File: config.mk
export PLATFORM = asap7
export DESIGN_NAME = hier_signature_collector
export DESIGN_NICKNAME = d
export VERILOG_FILES = /design/src/rtl/hier_signature_collector.sv
export SDC_FILE = /design/constraint.sdc
export NUM_CORES = 1
export LEC_CHECK = 0
export BUFFER_PORTS_ARGS = -buffer_cell BUFx2_ASAP7_75t_R
export CORE_ASPECT_RATIO = 1.75
export CORE_MARGIN = 1
export CORE_UTILIZATION = 55
export CORNER = TC
export DETAILED_ROUTE_END_ITERATION = 6
export GPL_ROUTABILITY_DRIVEN = 1
export PLACE_DENSITY = 0.74
export SYNTH_ARGS = -nofsm -noshare
export SYNTH_HDL_FRONTEND = slang
export SYNTH_SLANG_ARGS = --single-unit
File: constraint.sdc
# times in ps, capacitances in fF
create_clock -name clk -period 329 [get_ports clk]
set_input_delay 0 -clock clk [delete_from_list [all_inputs] [get_ports clk]]
set_output_delay 0 -clock clk [all_outputs]
set_load 2 [all_outputs]
File: src/rtl/hier_signature_collector.sv
// rtl/hier_signature_collector.sv - N_CHILD self-seeded LFSR channels, run then drained in index order
module hier_signature_collector #(
    parameter int               N_CHILD    = 5,
    parameter int               WIDTH      = 16,
    parameter logic [WIDTH-1:0] POLY       = 16'h1021,
    parameter int               RUN_CYCLES = 64,
    parameter int               IDX_W      = (N_CHILD > 1) ? $clog2(N_CHILD) : 1
) (
    input  logic             clk,
    input  logic             rst_n,
    input  logic             start_i,
    output logic             busy_o,
    output logic             done_o,
    output logic             sig_valid_o,
    input  logic             sig_ready_i,
    output logic [WIDTH-1:0] sig_data_o,
    output logic [IDX_W-1:0] sig_idx_o,
    output logic             sig_last_o
);

    localparam int CNT_W = (RUN_CYCLES > 1) ? $clog2(RUN_CYCLES) : 1;

    typedef enum logic [1:0] {
        S_IDLE,
        S_RUN,
        S_DRAIN,
        S_DONE
    } state_t;

    state_t           state;
    state_t           state_nxt;
    logic [WIDTH-1:0] sig_q [N_CHILD];
    logic [CNT_W-1:0] cnt;
    logic [IDX_W-1:0] idx;
    logic             run_last;
    logic             idx_last;

    function automatic logic [WIDTH-1:0] lfsr_step(input logic [WIDTH-1:0] s,
                                                   input logic [WIDTH-1:0] k);
        return {s[WIDTH-2:0], 1'b0} ^ (s[WIDTH-1] ? POLY : '0) ^ k;
    endfunction

    assign run_last = (cnt == CNT_W'(RUN_CYCLES - 1));
    assign idx_last = (idx == IDX_W'(N_CHILD - 1));

    always_comb begin
        state_nxt = state;
        case (state)
            S_IDLE:  if (start_i) state_nxt = S_RUN;
            S_RUN:   if (run_last) state_nxt = S_DRAIN;
            S_DRAIN: if (sig_ready_i && idx_last) state_nxt = S_DONE;
            S_DONE:  state_nxt = S_IDLE;
            default: state_nxt = S_IDLE;
        endcase
    end

    always_ff @(posedge clk or negedge rst_n) begin
        if (!rst_n) begin
            state <= S_IDLE;
        end else begin
            state <= state_nxt;
        end
    end

    // Channels only move in RUN; seeding happens on the accepted start.
    always_ff @(posedge clk or negedge rst_n) begin
        if (!rst_n) begin
            cnt <= '0;
            idx <= '0;
            for (int k = 0; k < N_CHILD; k++) begin
                sig_q[k] <= '0;
            end
        end else begin
            case (state)
                S_IDLE: begin
                    if (start_i) begin
                        cnt <= '0;
                        for (int k = 0; k < N_CHILD; k++) begin
                            sig_q[k] <= WIDTH'(k + 1);
                        end
                    end
                end
                S_RUN: begin
                    cnt <= cnt + CNT_W'(1);
                    for (int k = 0; k < N_CHILD; k++) begin
                        sig_q[k] <= lfsr_step(sig_q[k], WIDTH'(k));
                    end
                end
                S_DRAIN: begin
                    if (sig_ready_i) begin
                        idx <= idx_last ? '0 : idx + IDX_W'(1);
                    end
                end
                default: ;
            endcase
        end
    end

    // idx rests at 0 outside DRAIN, so the mux presents s_0 there.
    assign busy_o      = (state == S_RUN) || (state == S_DRAIN);
    assign done_o      = (state == S_DONE);
    assign sig_valid_o = (state == S_DRAIN);
    assign sig_last_o  = (state == S_DRAIN) && idx_last;
    assign sig_idx_o   = idx;
    assign sig_data_o  = sig_q[idx];

endmodule

Word-level counts from Yosys, hierarchy flattened --
Cells that the tools add are included.
Cells by class: add/sub/neg operators 2, magnitude comparators 1, equal/unequal tests 8, mux-type cells 17, bitwise logic cells 10, reduce and logical (&&, ||, !) cells 8
Operator list (number):
- one-hot mux 80 bit (2 select lines) | 1
- two-way mux 80 bit | 1
- bitwise XOR 16 x 13 -> 16 bit | 5
- two-way mux 13 bit | 5
- binary-select mux 16 bit (select 3 bit) | 1
- two-way mux 16 bit | 2
- one-hot mux 6 bit (2 select lines) | 1
- one-hot mux 2 bit (4 select lines) | 1
- adder 6 x 1 -> 6 bit (second input constant) | 1
- == test 6 bit (second input constant) | 1
- two-way mux 2 bit | 3
- two-way mux 6 bit | 1
- == test 2 bit (second input constant) | 2
- greater-or-equal comparator 4 bit (second input constant) | 1
- inequality test 2 bit (second input constant) | 2
- NOT 3 -> 4 bit | 1
- AND reduction 2 bit | 2
- adder 3 x 1 -> 3 bit (second input constant) | 1
- == test 3 bit (second input constant) | 1
- two-way mux 3 bit | 1
- NOT 1 bit | 3
- AND reduction 3 bit | 1
- == test 2 x 1 -> 1 bit (second input constant) | 1
- logical AND 1 bit | 2
- other kinds (5) | 5
Word-level totals: bits in registers 91, input port bits 4, output and inout port bits 23, logic and storage cells 54

Longest topological paths before layout --
Gate-level depths: netlist (run 1).
depth in word-level cells 4, mapped depth 6, gate-level depth less buffers 4

Worst setup path after synthesis (run 1) --
No wires, ideal clock.
kind flip-flop to flip-flop, start point reg state[0], end point reg cnt[4], library setup time 28.0 ps, arrival 212.9 ps, setup slack 88.1 ps, cell stages (with the launch flop) 7, clock period less this slack 240.9 ps, cell sequence DFFASRHQNx1 > INVx2 > BUFx3 > AND2x2 > BUFx3 > NAND2x1 > OAI22x1
On the way: longest elaborated chain between the ends 3
Ends and longest elaborated chain:
- from (decl) | line 30 | state_t state;
- from (signal assigned) | line 61 | state <= state_nxt;
- == test 2 x 1 -> 1 bit / logical NOT 2 bit (equally long branches) | line 74 | case (state)
- nonzero test 2 bit (no line) / inequality test 2 bit (equally long branches)
- AND reduction 2 bit (no line)
- to (signal assigned) | line 84 | cnt <= cnt + CNT_W'(1);
- to (decl) | line 33 | logic [CNT_W-1:0] cnt;
Several ways; a longest one is shown, not always the timed one. A chain may end at the register's enable or synchronous reset.

Worst setup path in the final report (run 1) --
start point reg idx[0], in the netlist sig_idx_o[0], end point out sig_data_o[7]
On the way: longest elaborated chain between the ends 4
Ends and longest elaborated chain:
- from (decl) | line 34 | logic [IDX_W-1:0] idx;
- from (signal assigned) | line 91 | idx <= idx_last ? '0 : idx + IDX_W'(1);
- NOT 3 -> 4 bit (not written as such) | line 105 | assign sig_data_o = sig_q[idx];
- binary-select mux 16 bit (select 3 bit) | line 105
- two-way mux 16 bit (not written as such) (2 in a row) | line 105
- to (decl) | line 16 | output logic [WIDTH-1:0] sig_data_o,
No other way between the ends. The select of a mux whose other input is x is not followed.

==> flow_summary_export.csv, run 1 <==
group,metric,value,unit
synth,synthCells,416,
synth,ys_ff_latch,91,
global_routing,first_global_vias,4105,
global_routing,grt_pass1_wl,2069,um
route,wl_per_cell,1.978,um
power_and_ir_drop,peakVddDrop,0.003656,V
worst_setup_path,cp_data_required_time,329,ps
route,drt_iter0_drc,160,
timing,fin_crit,320.0,ps
timing,skew,4.433,ps
floorplanning,initial_core_util,0.5602,
worst_setup_path,crit_buf_inv,2,
floorplanning,die_h,16.52,um
worst_setup_path,crit_chain,"INVx2, OA211x2, OA21x2, AO21x1, BUFx2",
timing,relSlewSlack,0.3446,
final_layout,final_area,76.03,um^2
timing,tightestPinTransition,209.7,ps
floorplanning,top_level_ports,27,
final_layout,antenna_cells,0,
global_routing,grtUsageTotal,0.09397,
route,drc_errors,0,
cts,cts_tree,"done",
power_and_ir_drop,power.total,1429,uW
timing,drv_slew,0,
route,routed_wl,1264,um
worst_setup_path,critPathMaxStageDelay,87,ps
worst_setup_path,start_kind,"register",
floorplanning,rows,53,
timing,max_freq,3.125,GHz
final_layout,nNetsFinal,532,
route,vias,4471,
route,first_pass_iters,4,
worst_setup_path,cpMaxStageDelayCell,"DFFASRHQNx1",
worst_setup_path,critPathTopFamily,"compound AO/OA/AOI/OAI gates",
floorplanning,core,118.2,um^2
route,vias_per_cell,6.997,
worst_setup_path,crit_fanout,20,
timing,fin_hold_ws,7.809,ps
placement,dp_hpwl,892.2,um
timing,finalCritPeriodShare,0.9725,
timing,setup_viol,0,
synth,yosysWarningCount,1,
power_and_ir_drop,leakage,0.05182,uW
hold_path,hold_class,"in2reg",
worst_setup_path,cp.arrival,320,ps
cts,clkLatencyLatePin,65,ps
placement,portBuffers,26,
global_routing,overflow,0,
synth,synth_cell_types,29,
run,drv_cap,0,
final_layout,drive_gt1_frac,0.2720,
final_layout,area_growth,14.79,%
placement,place.gp.congestion,0.5780,
floorplanning,die_width,10.30,um
run_status,outcome,"finished clean",
route,drtAntennaViolNets,0,
global_routing,grt_max_degree,52,
cts,cts_sinks,91,
cts,cts_root_buffer,"BUFx4",
cts,cts_buffers,9,
synth,syn_area_per_cell,0.1592,um^2
synth,ys_seq_area_frac,0.5208,
final_layout,fill_cells,622,
final_layout,final_core_util,0.6431,
cts,clk_pin_slew_worst_paths,27,ps
worst_setup_path,end_kind,"output port",
timing,tns,0,ps
floorplanning,die-area,170.0,um^2
cts,cts_buffer_depth,2,
worst_setup_path,worstSetupPathType,"reg2out",
synth,synthesis.area,66.24,um^2
cts,htree_levels,3,
power_and_ir_drop,cellPowerDensity,18790,mW/mm^2
timing,finalHoldViolations,0,
placement,place_area,73.41,um^2
## sequential cells by signal, summed over array words and instances, names as in the netlist
| signal | cells |
|---|---|
| state | 2 |
| sig_idx_o | 3 |
| sig_q | 80 |
| cnt | 6 |
## worst min-delay path, stage by stage
cell     delay [ps]
BUFx2            15
BUFx2            19
INVx1             8
OR5x1            20
OA21x2           18
OAI22x1           8
## power breakdown
group	switching [uW]	internal [uW]	leakage, uW	total, uW
logic	241	261	0.0334	501
registers	157	574	0.0162	731
clock network	107	89.1	0.00218	196
total	505	924	0.0518	1430
## metal layers
metal,routed length (um),up-vias,global-route usage
M1,-,1621,-
M2,420,2513,0.2065
M3,706,307,0.2067
M4,107,30,0.02054
M5,29,0,0.02313
M6,0,0,0
M7,0,-,0
## cell type report
type                    instances  area (um^2)  share of cell area
clock inverters                 3       0.2333            0.003068
well taps                     106        3.091             0.04065
clock buffers                  13        1.545             0.02033
inverters                      56        2.508             0.03298
tie cells                      91        3.980             0.05235
flip-flops and latches         91        34.50              0.4537
multi-input cells             228        25.94              0.3411
repair buffers                 51        4.243             0.05580
## through the flow
| step | setup WS, ps | std cells |
|---|---|---|
| 2_1_floorplan | 88.07 | 506 |
| 3_3_place_gp | 50.79 | 612 |
| 3_5_place_dp | 44.35 | 612 |
| 4_1_cts | 3.912 | 637 |
| 5_1_grt | -0.1085 | 639 |
| 6_report | 9.039 | 639 |
## final timing paths
check	endpoint	startpoint	cells past startpoint	slack [ps]
worst max-delay path	sig_data_o[7]	sig_idx_o[0]	5	9
worst min-delay path	sig_idx_o[2]	sig_ready_i	6	8
worst max register to register	sig_q[34]	state[0]	4	42
worst min register to register	sig_q[18]	sig_q[17]	1	56
max in group asynchronous	sig_q[54]	rst_n	6	231
min in group asynchronous	sig_q[9]	rst_n	6	14
## cell families (layout without fill, tap and decap cells)
| group | after synthesis | in the layout | share of synthesized area |
|---|---|---|---|
| AOI/OAI and AO/OA | 162 | 162 | 0.2892 |
| xor gates and xnor gates | 12 | 12 | 0.02906 |
| buffers and inverters | 96 | 123 | 0.08717 |
| DFF | 91 | 91 | 0.5208 |
| other | 1 | 91 | 0.0006604 |
| and+or+nand+nor | 54 | 54 | 0.07308 |
## placed cells by master, fill, tap and decap left out, drive strengths merged, types with 2 or more instances in the layout
master     instances
XOR2               6
AOI22              7
OR2                3
DFFASRHQN         91
INV               59
BUF               64
OAI21              3
XNOR2              6
OR3                2
AND3               2
TIEHI             91
OA21              22
AO21              19
AO32              45
AND2               5
NAND2             35
OAI22             31
OA211             32
AOI21              2
NOR2               4
## repair_timing
item / 4_1_cts / 5_1_grt
hold endpoints to repair: 50 / 10
setup buffers: 0 / 1
setup endpoints to repair: 16 / 17
resized for setup: 1 / 1
hold buffers: 9 / 1
## cells in the mapped netlist, drive strengths merged
library cell,instances,area share
AO221,1,0.0022
OR5,1,0.0018
DFFASRHQN,91,0.52
OR2,3,0.0040
AND3,2,0.0026
OAI21,3,0.0053
TIEHI,1,0.00066
OA21,22,0.034
AOI21,2,0.0035
AO21,19,0.025
NAND2,35,0.046
NOR3,1,0.0024
AO32,45,0.079
OR3,2,0.0026
NOR2,4,0.0053
INV,56,0.038
XNOR2,6,0.015
OAI22,31,0.068
OR4,1,0.0015
OA211,32,0.056
AOI22,7,0.015
XOR2,6,0.015
AND2,5,0.0066
BUF,40,0.050
(Power assumes the default switching activity.)
==> run 2, diff against run 1 <==
- CAP_MARGIN: not set -> 20
- MAX_ROUTING_LAYER: not set -> M5
==> flow_summary_export.csv, run 2 (synthesis results as in run 1) <==
group,metric,value,unit
route,vias,4513,
final_layout,final_core_util,0.6411,
cts,cts_buffers,9,
worst_setup_path,worstSetupPathType,"reg2out",
cts,clk_pin_slew_worst_paths,26,ps
power_and_ir_drop,cellPowerDensity,18710,mW/mm^2
worst_setup_path,cp.arrival,315,ps
power_and_ir_drop,peakVddDrop,0.004315,V
final_layout,drive_gt1_frac,0.2693,
worst_setup_path,worst_r2r_path_depth,4,
final_layout,regMostFlops,"sig_q",
timing,finalCritPeriodShare,0.9568,
floorplanning,die_width,10.30,um
floorplanning,initial_core_util,0.5602,
final_layout,nNetsFinal,531,
route,drc_errors,0,
global_routing,overflow,0,
floorplanning,die_h,16.52,um
placement,dp_hpwl,931,um
worst_setup_path,critPathCapture,"busy_o",
cts,cts_buffer_depth,2,
placement,place.gp.congestion,0.6238,
final_layout,fill_cells,620,
timing,drv_slew,0,
worst_setup_path,crit_fanout,14,
final_layout,area_growth,14.44,%
cts,cts_sinks,91,
route,drt_iter0_drc,174,
hold_path,hold_class,"in2async",
timing,fin_hold_ws,1.530,ps
worst_setup_path,reg2reg_slack,33,ps
route,routed_wl,1298,um
worst_setup_path,crit_start,"state[0]",
final_layout,antenna_cells,0,
power_and_ir_drop,leakage,0.05161,uW
floorplanning,die-area,170.0,um^2
worst_setup_path,cp_data_required_time,329,ps
final_layout,mostFrequentLayoutCells,"91 x DFFASRHQNx1, 91 x TIEHIx1, 53 x INVx1, 45 x AO32x1, 36 x BUFx2",
floorplanning,rows,53,
cts,cts_tree,"done",
worst_setup_path,r2r-start,"state[0]",
global_routing,grtUsageTotal,0.1250,
global_routing,grt_pass1_wl,2107,um
global_routing,grt_max_degree,52,
timing,finalHoldViolations,0,
timing,skew,5.225,ps
route,first_pass_iters,4,
worst_setup_path,reg2reg_to,"sig_q[27]",
global_routing,first_global_vias,4160,
timing,rsz0062_at_grt,"no",
floorplanning,top_level_ports,27,
timing,max_freq,3.177,GHz
timing,tns,0,ps
cts,clkLatencyLatePin,64,ps
route,wl_per_cell,2.038,um
worst_setup_path,start_kind,"register",
route,vias_per_cell,7.085,
cts,htree_levels,3,
timing,tightestPinTransition,218.3,ps
timing,setup_viol,0,
timing,relSlewSlack,0.3177,
route,drtAntennaViolNets,0,
timing,fin_crit,314.8,ps
run,drv_cap,0,
final_layout,largest_reg_flops,80,
floorplanning,core,118.2,um^2
cts,cts_root_buffer,"BUFx4",
worst_setup_path,end_kind,"output port",
run_status,outcome,"finished clean",
placement,portBuffers,26,
==> run 2: cell types whose count changed in the layout (fill, tap and decap cells not counted), sizes merged <==
cell / change
INV: -2
==> run 2: worst min path at each step <==
stage                       start       end  slack, ps  cells after the start
after global routing      start_i    cnt[0]          2                      4
after CTS                 start_i    cnt[3]        0.6                      5
after global placement      rst_n  sig_q[4]         23                      1
after floorplan             rst_n    cnt[0]        -21                      0
final                       rst_n  sig_q[6]          2                      5
after detailed placement    rst_n  sig_q[4]         24                      1
==> run 2: critical path, stage by stage (launching register included) <==
cell	delay, ps
DFFASRHQNx1	87
INVx2	43
AND2x2	63
OR2x2	35
BUFx2	21
==> run 2: metrics by stage <==
stage	total power, uW	setup slack [ps]	instances	area, um^2
floorplan	1162	88.07	506	70.17
global placement	1225	48.73	613	73.50
detailed placement	1239	47.21	613	73.50
CTS	1419	4.012	636	75.70
global route	1465	2.922	637	75.80
finish	1418	14.21	637	75.80
==> run 2: metal layers <==
| layer | wire length [um] | track usage | part of all wire | vias to the layer above |
|---|---|---|---|---|
| M7 | 0 | - | 0 | - |
| M6 | 0 | - | 0 | 0 |
| M5 | 36 | 0.02904 | 0.028 | 0 |
| M4 | 98 | 0.01844 | 0.076 | 29 |
| M3 | 733 | 0.2171 | 0.56 | 273 |
| M2 | 430 | 0.2007 | 0.33 | 2593 |
| M1 | - | - | - | 1618 |
==> run 2: cell type report <==
type	count	area [um^2]	share of cell area
Sequential cell	91	34.50	0.4551
Multi-Input combinational cell	228	25.94	0.3422
Timing Repair Buffer	50	4.184	0.05520
Tie cell	91	3.980	0.05251
Tap cell	106	3.091	0.04078
Inverter	56	2.508	0.03308
Clock buffer	14	1.516	0.02000
Clock inverter	1	0.08748	0.001154
==> run 2: repair_timing <==
item / in CTS / in global routing
setup endpoints to repair: 16 / 17
hold buffers: 8 / 0
pin swaps: 0 / 0
endpoints found under the hold margin: 52 / 0
gates resized for setup: 1 / 1
setup buffers: 0 / 1
==> run 2: where the power goes <==
group | switching, uW | internal [uW] | total, uW
Combinational | 242 | 261 | 504
Sequential | 156 | 574 | 731
Clock | 101 | 82.5 | 184
Total | 499 | 918 | 1420
==> run 3, diff against run 2 <==
- PLACE_DENSITY: 0.74 -> 0.75
==> flow_summary_export.csv, run 3 (synthesis results as in run 1) <==
group,metric,value,unit
placement,portBuffers,26,
timing,fin_hold_ws,7.212,ps
timing,relSlewSlack,0.1737,
global_routing,gr-usage-m3,0.2042,
timing,setup_ws,16.22,ps
worst_setup_path,crit_buf_inv,3,
cts,cts_tree,"done",
floorplanning,die_width,10.30,um
cts,clkLatencyLatePin,64,ps
global_routing,grt_max_degree,68,
final_layout,area_growth,15.08,%
global_routing,grt_pass1_wl,2039,um
worst_setup_path,end_kind,"output port",
power_and_ir_drop,combinationalPowerShare,0.352,
worst_setup_path,cp_data_required_time,329,ps
route,drc_errors,0,
floorplanning,die_h,16.52,um
route,first_pass_iters,4,
floorplanning,core,118.2,um^2
worst_setup_path,crit_chain,"BUFx6f, BUFx4f, NAND2x1, OA211x2, OA21x2, AO21x1, BUFx2",
floorplanning,initial_core_util,0.5602,
timing,finalHoldViolations,0,
final_layout,final_core_util,0.6447,
power_and_ir_drop,peakVddDrop,0.004821,V
power_and_ir_drop,p_seq_frac,0.515,
floorplanning,die-area,170.0,um^2
worst_setup_path,cp.arrival,313,ps
cts,cts_sinks,91,
final_layout,regMostFlops,"sig_q",
final_layout,fill_cells,618,
cts,cts_root_buffer,"BUFx4",
run_status,outcome,"finished clean",
power_and_ir_drop,cellPowerDensity,18600,mW/mm^2
global_routing,grtUsageTotal,0.1204,
worst_setup_path,cpMaxStageDelayCell,"DFFASRHQNx1",
power_and_ir_drop,leakage,0.05246,uW
cts,cts_buffers,9,
worst_setup_path,critPathTopFamily,"buffers and inverters",
placement,dp_hpwl,868.5,um
worst_setup_path,critPathMaxStageDelay,62,ps
timing,finalCritPeriodShare,0.9507,
final_layout,mostFrequentLayoutCells,"91 x DFFASRHQNx1, 91 x TIEHIx1, 53 x INVx1, 45 x AO32x1, 37 x BUFx2",
global_routing,first_global_vias,4053,
timing,tightestPinTransition,264.4,ps
power_and_ir_drop,p_sw,501.6,uW
floorplanning,rows,53,
worst_setup_path,worstSetupPathType,"reg2out",
route,drt_iter0_drc,115,
final_layout,drive_gt1_frac,0.2715,
hold_path,hold_class,"in2reg",
cts,cts_buffer_depth,2,
route,vias_per_cell,7.159,
run,drv_cap,0,
timing,skew,4.451,ps
floorplanning,top_level_ports,27,
timing,max_freq,3.197,GHz
placement,preCtsSetupSlack,41.63,ps
final_layout,largest_reg_flops,80,
route,vias,4582,
timing,fin_crit,312.8,ps
power_and_ir_drop,p_clk_frac,0.133,
global_routing,grt-busiest-layer,"M3",
timing,setup_viol,0,
cts,htree_levels,3,
power_and_ir_drop,sw_frac_of_total,0.3539,
global_routing,grt_util_m4,0.01354,
timing,tns,0,ps
final_layout,nNetsFinal,533,
worst_setup_path,start_kind,"register",
route,drtAntennaViolNets,0,
placement,place.gp.congestion,0.5964,
power_and_ir_drop,power.internal,915.9,uW
global_routing,grt_use_m2,0.2029,
worst_setup_path,crit_fanout,33,
route,routed_wl,1290,um
timing,drv_slew,0,
route,wl_per_cell,2.016,um
global_routing,overflow,0,
timing,rsz0062_at_grt,"no",
cts,clk_pin_slew_worst_paths,27,ps
final_layout,antenna_cells,0,
run 3: changes by cell type in the layout (fill, tap and decap cells not counted), sizes merged:
cell,previous run,this run
BUF,64,65
INV,57,59
run 3: stage by stage:
stage               total power [uW]  std cells  area (um^2)
floorplan                       1162        506        70.17
global placement                1216        609        73.15
detailed placement              1230        609        73.15
global route                    1464        640        76.22
CTS                             1416        637        75.82
finish                          1418        640        76.22
run 3: final timing paths:
| kind | from | to | slack [ps] | depth (start not counted) |
|---|---|---|---|---|
| worst max-delay path | sig_idx_o[1] | sig_data_o[2] | 16 | 7 |
| worst min-delay path | start_i | sig_q[49] | 7 | 4 |
| worst max register to register | state[0] | sig_q[27] | 33 | 4 |
| worst min register to register | cnt[3] | cnt[3] | 58 | 1 |
| max in group asynchronous | rst_n | sig_q[55] | 205 | 6 |
| min in group asynchronous | rst_n | sig_q[0] | 15 | 6 |
run 3: layout make-up:
type | instances | area [um^2] | share of cell area
Clock buffer | 13 | 1.443 | 0.01894
Clock inverter | 3 | 0.2479 | 0.003252
Inverter | 56 | 2.508 | 0.03290
Multi-Input combinational cell | 228 | 25.92 | 0.3401
Sequential cell | 91 | 34.50 | 0.4526
Tap cell | 106 | 3.091 | 0.04055
Tie cell | 91 | 3.980 | 0.05222
Timing Repair Buffer | 52 | 4.534 | 0.05949
run 3: power groups by stage:
stage | clock [uW] | sequential (uW) | combinational, uW
2_1_floorplan | 0 | 711 | 451
3_3_place_gp | 0 | 737 | 479
3_5_place_dp | 0 | 742 | 488
4_1_cts | 192 | 730 | 495
5_1_grt | 201 | 742 | 522
6_report | 189 | 730 | 499
run 3: tightest hold or removal path: cells and delay by family:
kind                   cells  cell delay (ps)
buffers and inverters      2               35
AO/OA/AOI/OAI              2               52
run 3: what timing repair did:
action / CTS / global route
gates resized for setup: 3 / 3
pin swaps: 0 / 3
hold endpoints to repair: 65 / 0
setup buffers: 2 / 1
setup endpoints to repair: 16 / 13
gates cloned: 0 / 2
hold buffers: 10 / 0
run 3: per-layer routing:
layer	vias up	routed length (um)
M7	-	0
M6	0	0
M5	0	32
M4	30	99
M3	323	722
M2	2606	435
M1	1623	-
